--- src/rtl/alarm_ring_ctrl.sv ---
// Alarm sequencer: arm, ring, snooze, auto-silence and re-arm, plus buzzer cadence.
// Snooze support is built only when ALARM_SNOOZE_EN is defined.
module alarm_ring_ctrl #(
  parameter int RING_MINUTES   = 5,
  parameter int SNOOZE_MINUTES = 9,
  parameter int MAX_SNOOZES    = 3
) (
  input  logic       clock,
  input  logic       reset,
  input  logic       one_second,
  input  logic       one_minute,
  input  logic       alarm_match,
  input  logic       alarm_enable,
  input  logic       snooze_button,
  input  logic       stop_button,
  input  logic       load_new_alarm,
  output logic       buzzer,
  output logic       ringing,
  output logic       snoozed,
  output logic [1:0] snooze_count
);

`ifdef ALARM_SNOOZE_EN
  typedef enum logic [2:0] {IDLE, ARMED, RINGING, SNOOZE, DONE} state_t;
`else
  typedef enum logic [2:0] {IDLE, ARMED, RINGING, DONE} state_t;
`endif

  localparam logic [5:0] RING_TERM = 6'(RING_MINUTES);
  localparam logic [5:0] SNZ_TERM  = 6'(SNOOZE_MINUTES);
  localparam logic [1:0] MAX_SNZ   = 2'(MAX_SNOOZES);

  state_t     state, state_nx;
  logic       match_q, snz_q, stp_q;
  logic       match_rise, snz_rise, stp_rise;
  logic [5:0] ring_min, ring_min_nx;
  logic       buzzer_nx;

  assign match_rise = alarm_match & ~match_q;
  assign snz_rise   = snooze_button & ~snz_q;
  assign stp_rise   = stop_button & ~stp_q;

`ifdef ALARM_SNOOZE_EN
  logic [5:0] snz_min, snz_min_nx;
  logic [1:0] snz_cnt, snz_cnt_nx;

  always_ff @(posedge clock or posedge reset) begin
    if (reset) begin
      snz_min <= 6'd0;
      snz_cnt <= 2'd0;
    end else begin
      snz_min <= snz_min_nx;
      snz_cnt <= snz_cnt_nx;
    end
  end

  assign snoozed      = (state == SNOOZE);
  assign snooze_count = snz_cnt;
`else
  logic unused_cfg;
  assign unused_cfg   = snz_rise ^ (^SNZ_TERM) ^ (^MAX_SNZ);
  assign snoozed      = 1'b0;
  assign snooze_count = 2'b00;
`endif

  always_ff @(posedge clock or posedge reset) begin
    if (reset) begin
      match_q  <= 1'b0;
      snz_q    <= 1'b0;
      stp_q    <= 1'b0;
      state    <= IDLE;
      ring_min <= 6'd0;
      buzzer   <= 1'b0;
    end else begin
      match_q  <= alarm_match;
      snz_q    <= snooze_button;
      stp_q    <= stop_button;
      state    <= state_nx;
      ring_min <= ring_min_nx;
      buzzer   <= buzzer_nx;
    end
  end

  always_comb begin
    state_nx    = state;
    ring_min_nx = ring_min;
`ifdef ALARM_SNOOZE_EN
    snz_min_nx  = snz_min;
    snz_cnt_nx  = snz_cnt;
`endif
    if (!alarm_enable || (load_new_alarm && state != IDLE)) begin
      state_nx    = alarm_enable ? ARMED : IDLE;
      ring_min_nx = 6'd0;
`ifdef ALARM_SNOOZE_EN
      snz_min_nx  = 6'd0;
      snz_cnt_nx  = 2'd0;
`endif
    end else begin
      case (state)
        IDLE: state_nx = ARMED;
        ARMED: begin
          if (match_rise) begin
            state_nx    = RINGING;
            ring_min_nx = 6'd0;
          end
        end
        RINGING: begin
          if (stp_rise) begin
            state_nx = DONE;
`ifdef ALARM_SNOOZE_EN
          end else if (snz_rise && snz_cnt < MAX_SNZ) begin
            state_nx   = SNOOZE;
            snz_cnt_nx = snz_cnt + 2'd1;
            snz_min_nx = 6'd0;
`endif
          end else if (one_minute) begin
            // Saturate on the terminal pulse; the same pulse ends the ring.
            if (ring_min >= RING_TERM - 6'd1) begin
              ring_min_nx = RING_TERM;
              state_nx    = DONE;
            end else begin
              ring_min_nx = ring_min + 6'd1;
            end
          end
        end
`ifdef ALARM_SNOOZE_EN
        SNOOZE: begin
          if (stp_rise) begin
            state_nx = DONE;
          end else if (one_minute) begin
            if (snz_min >= SNZ_TERM - 6'd1) begin
              snz_min_nx  = SNZ_TERM;
              state_nx    = RINGING;
              ring_min_nx = 6'd0;
            end else begin
              snz_min_nx = snz_min + 6'd1;
            end
          end
        end
`endif
        DONE: begin
          if (!alarm_match) begin
            state_nx = ARMED;
`ifdef ALARM_SNOOZE_EN
            snz_cnt_nx = 2'd0;
`endif
          end
        end
        default: state_nx = IDLE;
      endcase
    end

    buzzer_nx = 1'b0;
    if (state_nx == RINGING) begin
      buzzer_nx = (state == RINGING) ? (buzzer ^ one_second) : 1'b1;
    end
  end

  assign ringing = (state == RINGING);

endmodule

--- config.mk ---
export PLATFORM = ihp-sg13g2
export DESIGN_NAME = alarm_ring_ctrl
export DESIGN_NICKNAME = d
export VERILOG_FILES = /design/src/rtl/alarm_ring_ctrl.sv
export SDC_FILE = /design/constraint.sdc
export NUM_CORES = 1
export LEC_CHECK = 0
export BUFFER_PORTS_ARGS = -buffer_cell sg13g2_buf_2
export CORE_AREA = 18 18 81 84
export CTS_CLUSTER_SIZE = 8
export DETAILED_ROUTE_END_ITERATION = 10
export DIE_AREA = 0 0 99 102
export PLACE_DENSITY = 0.37
export SLEW_MARGIN = 20
export SYNTH_ARGS = -nofsm -noshare
export SYNTH_HDL_FRONTEND = slang
export SYNTH_SLANG_ARGS = --single-unit
--- constraint.sdc ---
create_clock -name clock -period 1.9 [get_ports clock]
set_input_delay 0 -clock clock [delete_from_list [all_inputs] [get_ports clock]]
set_output_delay 0 -clock clock [all_outputs]
set_load 0.005 [all_outputs]
# Yosys cells after proc, flatten, opt, wreduce, memory -nomap -nowiden
# Index checks and enable logic that the tools add are counted.
# totals
ff_bits	12
latchBits	0
ram_bits	0
mem_bits_ro	0
input_bits	9
n_memories	0
# classes
addsub	1
multipliers	0
n_div	0
magnitude_cmp	1
eq_ne	7
shift	0
muxes	16
bitwise	5
n_reduce_logical	7
# ops
op	count
$mux W6	5
$mux W3	6
$pmux W3 S4	1
$pmux W6 S2	1
$eq A3 B2 Y1 const B	3
$add A6 B1 Y6 const B	1
$ge A6 B3 Y1 const B	1
$ne A3 B2 Y1 const B	2
$reduce_bool A3 Y1	2
$reduce_and A4 Y1	1
$eq A3 B1 Y1 const B	1
$logic_not A3 Y1	1
$mux W1	3
$ne A3 B3 Y1 const B	1
$and A1 B1 Y1	2
$not A1 Y1	2
$logic_and A1 B1 Y1	1
$logic_not A1 Y1	1
$logic_or A1 B1 Y1	1
$xor A1 B1 Y1	1

# Logic depth before layout (Yosys ltp)
# Gate-level depths: netlist of run 1.
# depth
word_depth	8
depth_mapped	4

# Worst setup path after synthesis of run 1
# Ideal clock, no wire load.
# synth_timing
path_kind	register to register
from	register state[1]
to	register ring_min[0]
setup_ns	0.122
t_arrival_ns	0.751
required_time_ns	1.778
path_slack_ns	1.027
path_stages_with_launch	5
path_buffers	0
synth_period_minus_slack_ns	0.873
path_cell_list	dfrbpq_1 -> nand2b_1 -> a221oi_1 -> or2_1 -> mux2_1
# synth_between
elab_chain_len	5
elab_cells_between_ends	12
# synth_lines
element	line	source
start, declared	33	state_t state, state_nx;
start signal, assigned	78	state <= state_nx;
$reduce_bool A3 Y1	91	if (!alarm_enable || (load_new_alarm && state != IDLE)) begin
$logic_and A1 B1 Y1	91	
$logic_or A1 B1 Y1	91	
$ne A3 B3 Y1 (no line) (tied with other cells)	-	
$reduce_and A4 Y1 (no line)	-	
end signal, assigned	79	ring_min <= ring_min_nx;
end, declared	36	logic [5:0] ring_min, ring_min_nx;
# Parallel ways exist; a longest one is shown, timed or not.
# A chain may end at the register's enable or synchronous reset.

# Final worst setup path of run 1
# layout_timing
from	input alarm_match
to	register ring_min[0]
# layout_between
elab_chain_len	3
# layout_lines
element	line	source
start, declared	12	input logic alarm_match,
$and A1 B1 Y1	39	assign match_rise = alarm_match & ~match_q;
$ne A3 B3 Y1 (no line)	-	
$reduce_and A4 Y1 (no line)	-	
# No other way between the ends.

==> run_results.csv, run 1 <==
group,metric,value,unit
floorplan,die_w,99,um
route,vias,352,
clock_network,ctsHtreeMaxLevel,1,
cells_and_area,n_antenna_cell,0,
sta,rsz0062_at_grt,"false",
worst_setup_path,critPathArrivalTime,1.06,ns
global_route,grt_usage,2.37,%
place,numPortBuffers,9,
pwr,p_leak,194,nW
cells_and_area,syn_to_final_growth,17.0,%
yosys,synth_seq_cells,8,
route,first_pass_iters,4,
worst_setup_path,worstPathRequired,1.94,ns
yosys,synth_top_area_share,49.7,%
cells_and_area,seqCellArea,392,sq um
global_route,grt_overflow,0,
global_route,grt_pass1_wl,2380,um
global_route,grtUsagemetal4,0,%
worst_setup_path,cpPeakStageDelay,0.35,ns
floorplan,coreArea,0.00401,sq mm
worst_setup_path,path_delay_family,"buffers and inverters",
yosys,yosysMostFrequentCell,"inv_1",
global_route,grt_max_degree,9,
cells_and_area,multi_input_area,319,sq um
yosys,synthTopCellsByCount,"inv_1, dfrbpq_1, o21ai_1, nand2b_1",
place,dp_slack,0.907,ns
yosys,synth-seq-area-share,49.7,%
global_route,metal3_usage,4.16,%
cells_and_area,fin_nets,76,
clock_network,cts_setup_buffers,0,
cells_and_area,fin_util,23.0,%
status,status,"finished, final reports clean",
floorplan,rows,17,
yosys,synth_cell_type_count,20,
sta,period_needed,1.02,ns
cells_and_area,layout-drive-gt1-share,20.0,%
worst_setup_path,path_buf_inv,2,
run,cap_violations,0,
sta,fanout_violations,0,
yosys,ys.flop_type,"dfrbpq_1",
worst_setup_path,critical_path.slowest_cell,"dlygate4sd3_1",
global_route,grt_antenna_before_repair,0,
worst_setup_path,path_cells,"dlygate4sd3_1 -> buf_2 -> nand2b_1 -> a221oi_1 -> or2_1 -> mux2_1",
route,viasPerCell,5.42,
sta,worst_pin_slew,0.250,ns
yosys,syn_area,789,sq um
floorplan,die_area,0.0101,sq mm
cells_and_area,fillCellCount,293,
clock_network,root_buffer,"buf_2",
clock_network,clk_pin_slew,0.05,ns
sta,fmax,985,MHz
route,routedWlPerCell,22.8,um
route,drc,0,
sta,min_period_over_period,53.4,%
route,drt_iter0_drc,26,
place,dpl.hpwl,1190,um
floorplan,n_tap_cell,0,
yosys,synth_area_per_cell,15.2,sq um
yosys,yosys.area.top_type,"dfrbpq_1",
pwr,ir_worst_vdd,0.00145,V
floorplan,die_h,102,um
worst_setup_path,cp-start-kind,"input port",
route,drt-total-wl,1490,um
place,place.gp.congestion,0.465,
clock_network,clk_path_buf_depth,2,
yosys,postSynthCellCount,52,
sta,setup_tns,0,ns
yosys,synth.area.top_cells,"dfrbpq_1, inv_1, o21ai_1",
floorplan,start_util,19.7,%
yosys,ys_warn_count,1,
clock_network,clkLatencyLatePin,0.15,ns
clock_network,numCtsBuffers,3,
sta,slew_viol_final,0,
clock_network,cts_sinks,8,
global_route,top_usage_layer,"Metal2",
sta,slew_headroom,90.0,%
global_route,grt_pass1_vias,375,
pwr,p_per_area,353,mW/mm^2
worst_setup_path,cp_max_fo,4,
sta,final-hold-violation-count,0,
floorplan,pin_count,14,
sta,skew,0.00202,ns
sta,setup-violations-final,0,
worst_setup_path,critical_path_class,"input port to register",
global_route,grtUsagemetal2,5.41,%
route,ant_nets,0,
hold_path,hold_class,"input port to register",
worst_setup_path,end_kind,"register",
clock_network,cts_tree,"done",
sta,finalWorstSetupSlack,0.885,ns
==> final timing paths <==
path,from,to,slack (ns),cells after the start
setup / recovery,alarm_match,ring_min[0],0.88,6
hold / removal,alarm_enable,buzzer,0.02,2
setup reg to reg,state[1],ring_min[0],0.92,4
hold reg to reg,ring_min[2],ring_min[2],0.34,2
max in group asynchronous,reset,ring_min[1],1.63,2
min in group asynchronous,reset,ring_min[0],0.25,2
==> metal layers <==
metal,vias to the layer above,wire (um),share of wire [%]
Metal5,-,0,0
Metal3,6,657,44
Metal1,198,-,-
Metal2,148,813,55
Metal4,0,14,0.94
==> where the power goes <==
part / switching (W) / total, W / internal (W)
logic: 0.0000126 / 0.0000261 / 0.0000135
registers: 0.00000203 / 0.000232 / 0.000230
clock network: 0.0000372 / 0.0000686 / 0.0000312
==> per-stage QoR <==
| step | total power (W) | cells | hold WS [ns] | cell area, sq um |
|---|---|---|---|---|
| after floorplan | 0.000250 | 54 | 0.0322 | 804 |
| after global placement | 0.000259 | 60 | 0.0993 | 864 |
| after detailed placement | 0.000259 | 60 | 0.101 | 864 |
| after CTS | 0.000330 | 65 | 0.0180 | 924 |
| after global routing | 0.000342 | 65 | 0.0197 | 924 |
| final | 0.000326 | 65 | 0.0212 | 924 |
==> repair_timing <==
action                     in CTS  in global routing
gates resized for setup         0                  0
hold endpoints to repair        2                  0
setup endpoints to repair       0                  0
hold buffers                    2                  0
==> cell usage in the layout, fill, tap and decap left out, drive strengths merged, types with 2 or more instances in the layout <==
| cell type | n |
|---|---|
| a21oi | 2 |
| a221oi | 2 |
| and2 | 3 |
| buf | 12 |
| dfrbpq | 8 |
| dlygate4sd3 | 2 |
| inv | 9 |
| nand2b | 4 |
| nor2 | 3 |
| nor2b | 2 |
| o21ai | 5 |
| or2 | 2 |
| tielo | 3 |
==> state kept, by name, indices dropped and copies added (netlist names) <==
signal    cells
ring_min      3
state         2
buzzer        1
match_q       1
stp_q         1
==> layout make-up <==
type	count	area share, %
Multi-Input combinational cell	31	34.6
Inverter	9	5.30
Timing Repair Buffer	11	12.4
Clock buffer	3	2.95
Sequential cell	8	42.4
Tie cell	3	2.36
==> cell families (layout without fill, tap and decap cells) <==
family | after synthesis | count (layout) | synth area share (%)
other cells | 1 | 3 | 0.920
mux | 1 | 1 | 2.30
buf+inv | 12 | 23 | 8.97
simple gates | 19 | 19 | 23.2
compound gates | 10 | 10 | 13.1
xor+xnor | 1 | 1 | 1.84
flops | 8 | 8 | 49.7
Power figures use the tool's default switching activity.
==> run 2: changes to the inputs <==
Clock period 1.9 ns to 1.04 ns, I/O delays scaled along.
==> run 2 against run 1 <==
  * First-iteration DRC count is 46% lower
  * Critical path depth is 1 higher
  * Routed wire length is 0.40% lower
  * Sequential power is 82% higher
  * Count of clock-buffer cells in the layout stayed put
  * Combinational power is 88% higher
  * Sequential share of layout area is 0.66 points lower
  * Via count is 0.85% higher
  * Global-route usage is 0.083 points higher
  * Worst hold slack better by 0.0034 ns
  * Register-to-register slack worse by 0.80 ns
  * Largest cell class unchanged
==> run_results.csv, run 2 (synthesized netlist as in run 1, its figures left out) <==
group,metric,value,unit
pwr,intPower,0.000502,W
route,ant_nets,0,
hold_path,hold_class,"input port to register",
clock_network,ctsHtreeMaxLevel,1,
route,vias,355,
clock_network,clk_pin_slew,0.05,ns
place,place.gp.congestion,0.471,
cells_and_area,largest_registers,"ring_min: 3 flops, state: 2 flops",
route,drc,0,
floorplan,die_w,99,um
cells_and_area,fillCellCount,296,
floorplan,die_h,102,um
global_route,grt_max_degree,9,
cells_and_area,fin_nets,78,
floorplan,start_util,19.7,%
cells_and_area,final_cell_mix,"buf_2, inv_1, dfrbpq_1",
cells_and_area,seqCellArea,392,sq um
sta,skew,0.00121,ns
sta,fmax,1060,MHz
route,first_pass_iters,2,
clock_network,root_buffer,"buf_2",
run,cap_violations,0,
pwr,p_per_area,638,mW/mm^2
pwr,ir_worst_vdd,0.00352,V
cells_and_area,final_common_cell,"buf_2",
route,drt_iter0_drc,14,
sta,min_period_over_period,90.9,%
clock_network,cts_tree,"done",
floorplan,n_tap_cell,0,
pwr,share_comb_of_total_power,8.2,%
global_route,grt_overflow,0,
sta,slew_headroom,90.2,%
route,drt-total-wl,1480,um
clock_network,clk_path_buf_depth,2,
sta,setup-violations-final,0,
global_route,grt_pass1_wl,2510,um
global_route,grt_usage,2.45,%
floorplan,coreArea,0.00401,sq mm
pwr,pwr-share-clk,21.1,%
pwr,p_seq_share,70.7,%
route,viasPerCell,5.30,
global_route,grt_pass1_vias,404,
pwr,p_sw_share,16.0,%
worst_setup_path,critical_path_class,"input port to register",
clock_network,clkLatencyLatePin,0.15,ns
place,numPortBuffers,9,
cells_and_area,layout-drive-gt1-share,19.4,%
pwr,p_leak,192,nW
worst_setup_path,critPathArrivalTime,0.97,ns
cells_and_area,syn_to_final_growth,18.9,%
sta,period_needed,0.945,ns
clock_network,cts_sinks,8,
global_route,grt_antenna_before_repair,0,
sta,rsz0062_at_grt,"false",
floorplan,rows,17,
worst_setup_path,cp_max_fo,3,
cells_and_area,fin_util,23.4,%
floorplan,die_area,0.0101,sq mm
floorplan,pin_count,14,
pwr,p_switching,0.0000959,W
clock_network,cts_setup_buffers,0,
sta,worst_pin_slew,0.246,ns
cells_and_area,largest_reg_flops,3,
worst_setup_path,cp-start-kind,"input port",
route,routedWlPerCell,22.1,um
sta,fanout_violations,0,
status,status,"finished, final reports clean",
clock_network,numCtsBuffers,3,
cells_and_area,top_register,"ring_min",
clock_network,cts_resized,0,
sta,final-hold-violation-count,0,
cells_and_area,multi_input_area,319,sq um
sta,slew_viol_final,0,
cells_and_area,n_antenna_cell,0,
place,dpl.hpwl,1220,um
worst_setup_path,worstPathRequired,1.06,ns
worst_setup_path,end_kind,"register",
sta,setup_tns,0,ns
sta,whs,0.0246,ns
==> run 2: metrics by stage <==
step	std cells	worst slack (ns)	power (W)	area, sq um
global placement	62	0.125	0.000474	878
floorplan	54	0.167	0.000456	804
global route	67	0.0134	0.000632	938
CTS	67	0.0874	0.000607	938
detailed placement	62	0.143	0.000474	878
finish	67	0.0947	0.000598	938
==> run 2: what timing repair did <==
action | in CTS | in global routing
hold buffers | 2 | 0
hold endpoints to repair | 2 | 0
setup endpoints to repair | 0 | 0
==> run 2: final timing paths <==
path | from | endpoint | slack [ns] | depth (start not counted)
max in group asynchronous | reset | match_q | 0.76 | 2
min | alarm_enable | buzzer | 0.02 | 2
max | alarm_match | ring_min[2] | 0.09 | 7
min reg2reg | ring_min[0] | ring_min[0] | 0.35 | 1
max reg2reg | state[1] | ring_min[2] | 0.12 | 5
min in group asynchronous | reset | stp_q | 0.25 | 2
==> run 2: area by class of cell <==
type	instances	share of cell area, %
sequential	8	41.8
multi-input combinational	31	34.0
timing repair buffer	13	13.7
inverter	9	5.22
clock buffer	3	2.90
tie	3	2.32
==> run 2: power groups by stage <==
stage | logic [W] | registers, W | clock network [W]
after CTS | 0.0000493 | 0.000422 | 0.000135
after global routing | 0.0000559 | 0.000422 | 0.000154
after detailed placement | 0.0000448 | 0.000429 | 0
after global placement | 0.0000454 | 0.000429 | 0
after floorplan | 0.0000282 | 0.000428 | 0
final | 0.0000490 | 0.000423 | 0.000126
==> run 2: per-layer routing <==
metal   vias up  routed length [um]  GRT usage, %
Metal4        0                   0             0
Metal2      154                 798          5.59
Metal5        -                   0             0
Metal1      201                   -             -
Metal3        0                 681          4.31
==> run 2: worst max-delay path: stages <==
cell           delay, ns
dlygate4sd3_1       0.35
buf_2               0.08
nand2b_1            0.07
a221oi_1            0.17
buf_1               0.13
o21ai_1             0.07
a22oi_1             0.11
==> run 3: changes to the inputs <==
Settings changed: CELL_PAD_IN_SITES_DETAIL_PLACEMENT set to 0, CELL_PAD_IN_SITES_GLOBAL_PLACEMENT set to 1, PLACE_DENSITY 0.37 to 0.46.
==> run 3 against run 2 <==
  * Fmax shrank 0.80%
  * Count of clock-buffer cells in the layout unchanged
  * Clock power barely moved
  * Sequential power about the same
  * Highest routed layer unchanged
  * Worst setup slack worse by 0.0076 ns
  * First-iteration DRC count grew 64%
==> run_results.csv, run 3 (synthesized netlist as in run 1, its figures left out) <==
group,metric,value,unit
status,status,"finished, final reports clean",
hold_path,hold_class,"input port to register",
pwr,p_switching,0.0000973,W
place,numPortBuffers,9,
sta,skew,0.00156,ns
clock_network,clk_pin_slew,0.05,ns
cells_and_area,syn_to_final_growth,18.9,%
floorplan,die_w,99,um
sta,slew_headroom,91.0,%
cells_and_area,final_cell_mix,"buf_2, inv_1, dfrbpq_1",
worst_setup_path,cp_max_fo,3,
route,vias,360,
sta,fanout_violations,0,
cells_and_area,top_register,"ring_min",
pwr,p_sw_share,16.2,%
route,viasPerCell,5.37,
pwr,ir_worst_vdd,0.00209,V
cells_and_area,fin_nets,78,
route,drt-total-wl,1480,um
worst_setup_path,critical_path_class,"input port to register",
route,drc,0,
worst_setup_path,cpPeakStageDelay,0.35,ns
sta,final-hold-violation-count,0,
pwr,p_per_area,639,mW/mm^2
clock_network,clk_path_buf_depth,2,
place,placed_area,878,sq um
route,first_pass_iters,2,
clock_network,root_buffer,"buf_2",
sta,slew_viol_final,0,
clock_network,cts_sinks,8,
global_route,grt_pass1_wl,2470,um
sta,whs,0.0215,ns
cells_and_area,n_antenna_cell,0,
global_route,grt_pass1_vias,417,
worst_setup_path,critical_path.slowest_cell,"dlygate4sd3_1",
global_route,grt_usage,2.36,%
sta,worst_pin_slew,0.226,ns
pwr,pwr-share-clk,21.2,%
floorplan,pin_count,14,
sta,setup-violations-final,0,
route,drt_iter0_drc,23,
sta,rsz0062_at_grt,"false",
worst_setup_path,worstPathRequired,1.06,ns
clock_network,ctsHtreeMaxLevel,1,
run,cap_violations,0,
worst_setup_path,cp-start-kind,"input port",
worst_setup_path,critPathArrivalTime,0.98,ns
sta,min_period_over_period,91.6,%
pwr,share_comb_of_total_power,8.3,%
global_route,grt_overflow,0,
floorplan,rows,17,
worst_setup_path,r2r_slack,0.11,ns
sta,setup_tns,0,ns
clock_network,numCtsBuffers,3,
sta,period_needed,0.953,ns
floorplan,coreArea,0.00401,sq mm
clock_network,cts_tree,"done",
clock_network,clkLatencyLatePin,0.15,ns
global_route,grt_antenna_before_repair,0,
pwr,p_seq_share,70.5,%
global_route,grt_max_degree,9,
place,place.gp.congestion,0.470,
cells_and_area,largest_registers,"ring_min: 3 flops, state: 2 flops",
route,routedWlPerCell,22.0,um
floorplan,n_tap_cell,0,
floorplan,start_util,19.7,%
cells_and_area,layout-drive-gt1-share,19.4,%
sta,fmax,1050,MHz
floorplan,die_area,0.0101,sq mm
cells_and_area,fin_area,938,sq um
clock_network,cts_setup_buffers,0,
place,dpl.hpwl,1220,um
pwr,p_leak,194,nW
cells_and_area,final_common_cell,"buf_2",
worst_setup_path,end_kind,"register",
worst_setup_path,path_cells,"dlygate4sd3_1 -> buf_2 -> nand2b_1 -> a221oi_1 -> buf_1 -> o21ai_1 -> a22oi_1",
floorplan,die_h,102,um
pwr,intPower,0.000502,W
route,ant_nets,0,
cells_and_area,largest_reg_flops,3,
==> run 3: what timing repair did <==
| item | CTS | global route |
|---|---|---|
| hold buffers | 2 | 0 |
| resized for setup | 0 | 0 |
| endpoints found under the hold margin | 2 | 0 |
==> run 3: worst paths after layout <==
kind / startpoint / end / cells after the start
worst max-delay path: alarm_match / ring_min[2] / 7
worst min-delay path: alarm_enable / buzzer / 2
worst max register to register: state[0] / ring_min[0] / 4
worst min register to register: ring_min[0] / ring_min[0] / 1
max in group asynchronous: reset / ring_min[0] / 2
min in group asynchronous: reset / stp_q / 2
==> run 3: power groups by stage <==
| stage | logic [W] | registers (W) | clock network (W) |
|---|---|---|---|
| 3_5_place_dp | 0.0000449 | 0.000429 | 0 |
| 5_1_grt | 0.0000560 | 0.000423 | 0.000145 |
| 3_3_place_gp | 0.0000456 | 0.000429 | 0 |
| 2_1_floorplan | 0.0000282 | 0.000428 | 0 |
| 4_1_cts | 0.0000497 | 0.000422 | 0.000133 |
| 6_report | 0.0000496 | 0.000423 | 0.000127 |
==> run 3: layout make-up <==
cell class	count	area, sq um
multi-input cells	31	319
flip-flops and latches	8	392
fillers	289	3070
clock buffers	3	27.2
repair buffers	13	129
tie cells	3	21.8
inverters	9	49.0
==> run 3: worst max-delay path, delay by kind of cell <==
family / cells / cell delay (ns)
AND/OR/NAND/NOR: 1 / 0.07
AO/OA/AOI/OAI: 3 / 0.35
buffers and inverters: 3 / 0.56
==> run 3: stage by stage <==
| stage | utilization [%] | cells | power [W] | worst slack (ns) |
|---|---|---|---|---|
| final | 23.4 | 67 | 0.000600 | 0.0871 |
| after detailed placement | 21.9 | 62 | 0.000474 | 0.119 |
| after global routing | 23.4 | 67 | 0.000623 | 0.0213 |
| after global placement | 21.9 | 62 | 0.000475 | 0.110 |
| after CTS | 23.4 | 67 | 0.000605 | 0.0791 |
| after floorplan | - | 54 | 0.000456 | 0.167 |
==> run 3: per-layer routing <==
| metal | vias to the layer above | GRT usage [%] | wire length [um] |
|---|---|---|---|
| Metal2 | 159 | 5.22 | 754 |
| Metal5 | - | 0 | 0 |
| Metal4 | 0 | 0 | 0 |
| Metal3 | 0 | 4.27 | 721 |
| Metal1 | 201 | - | - |
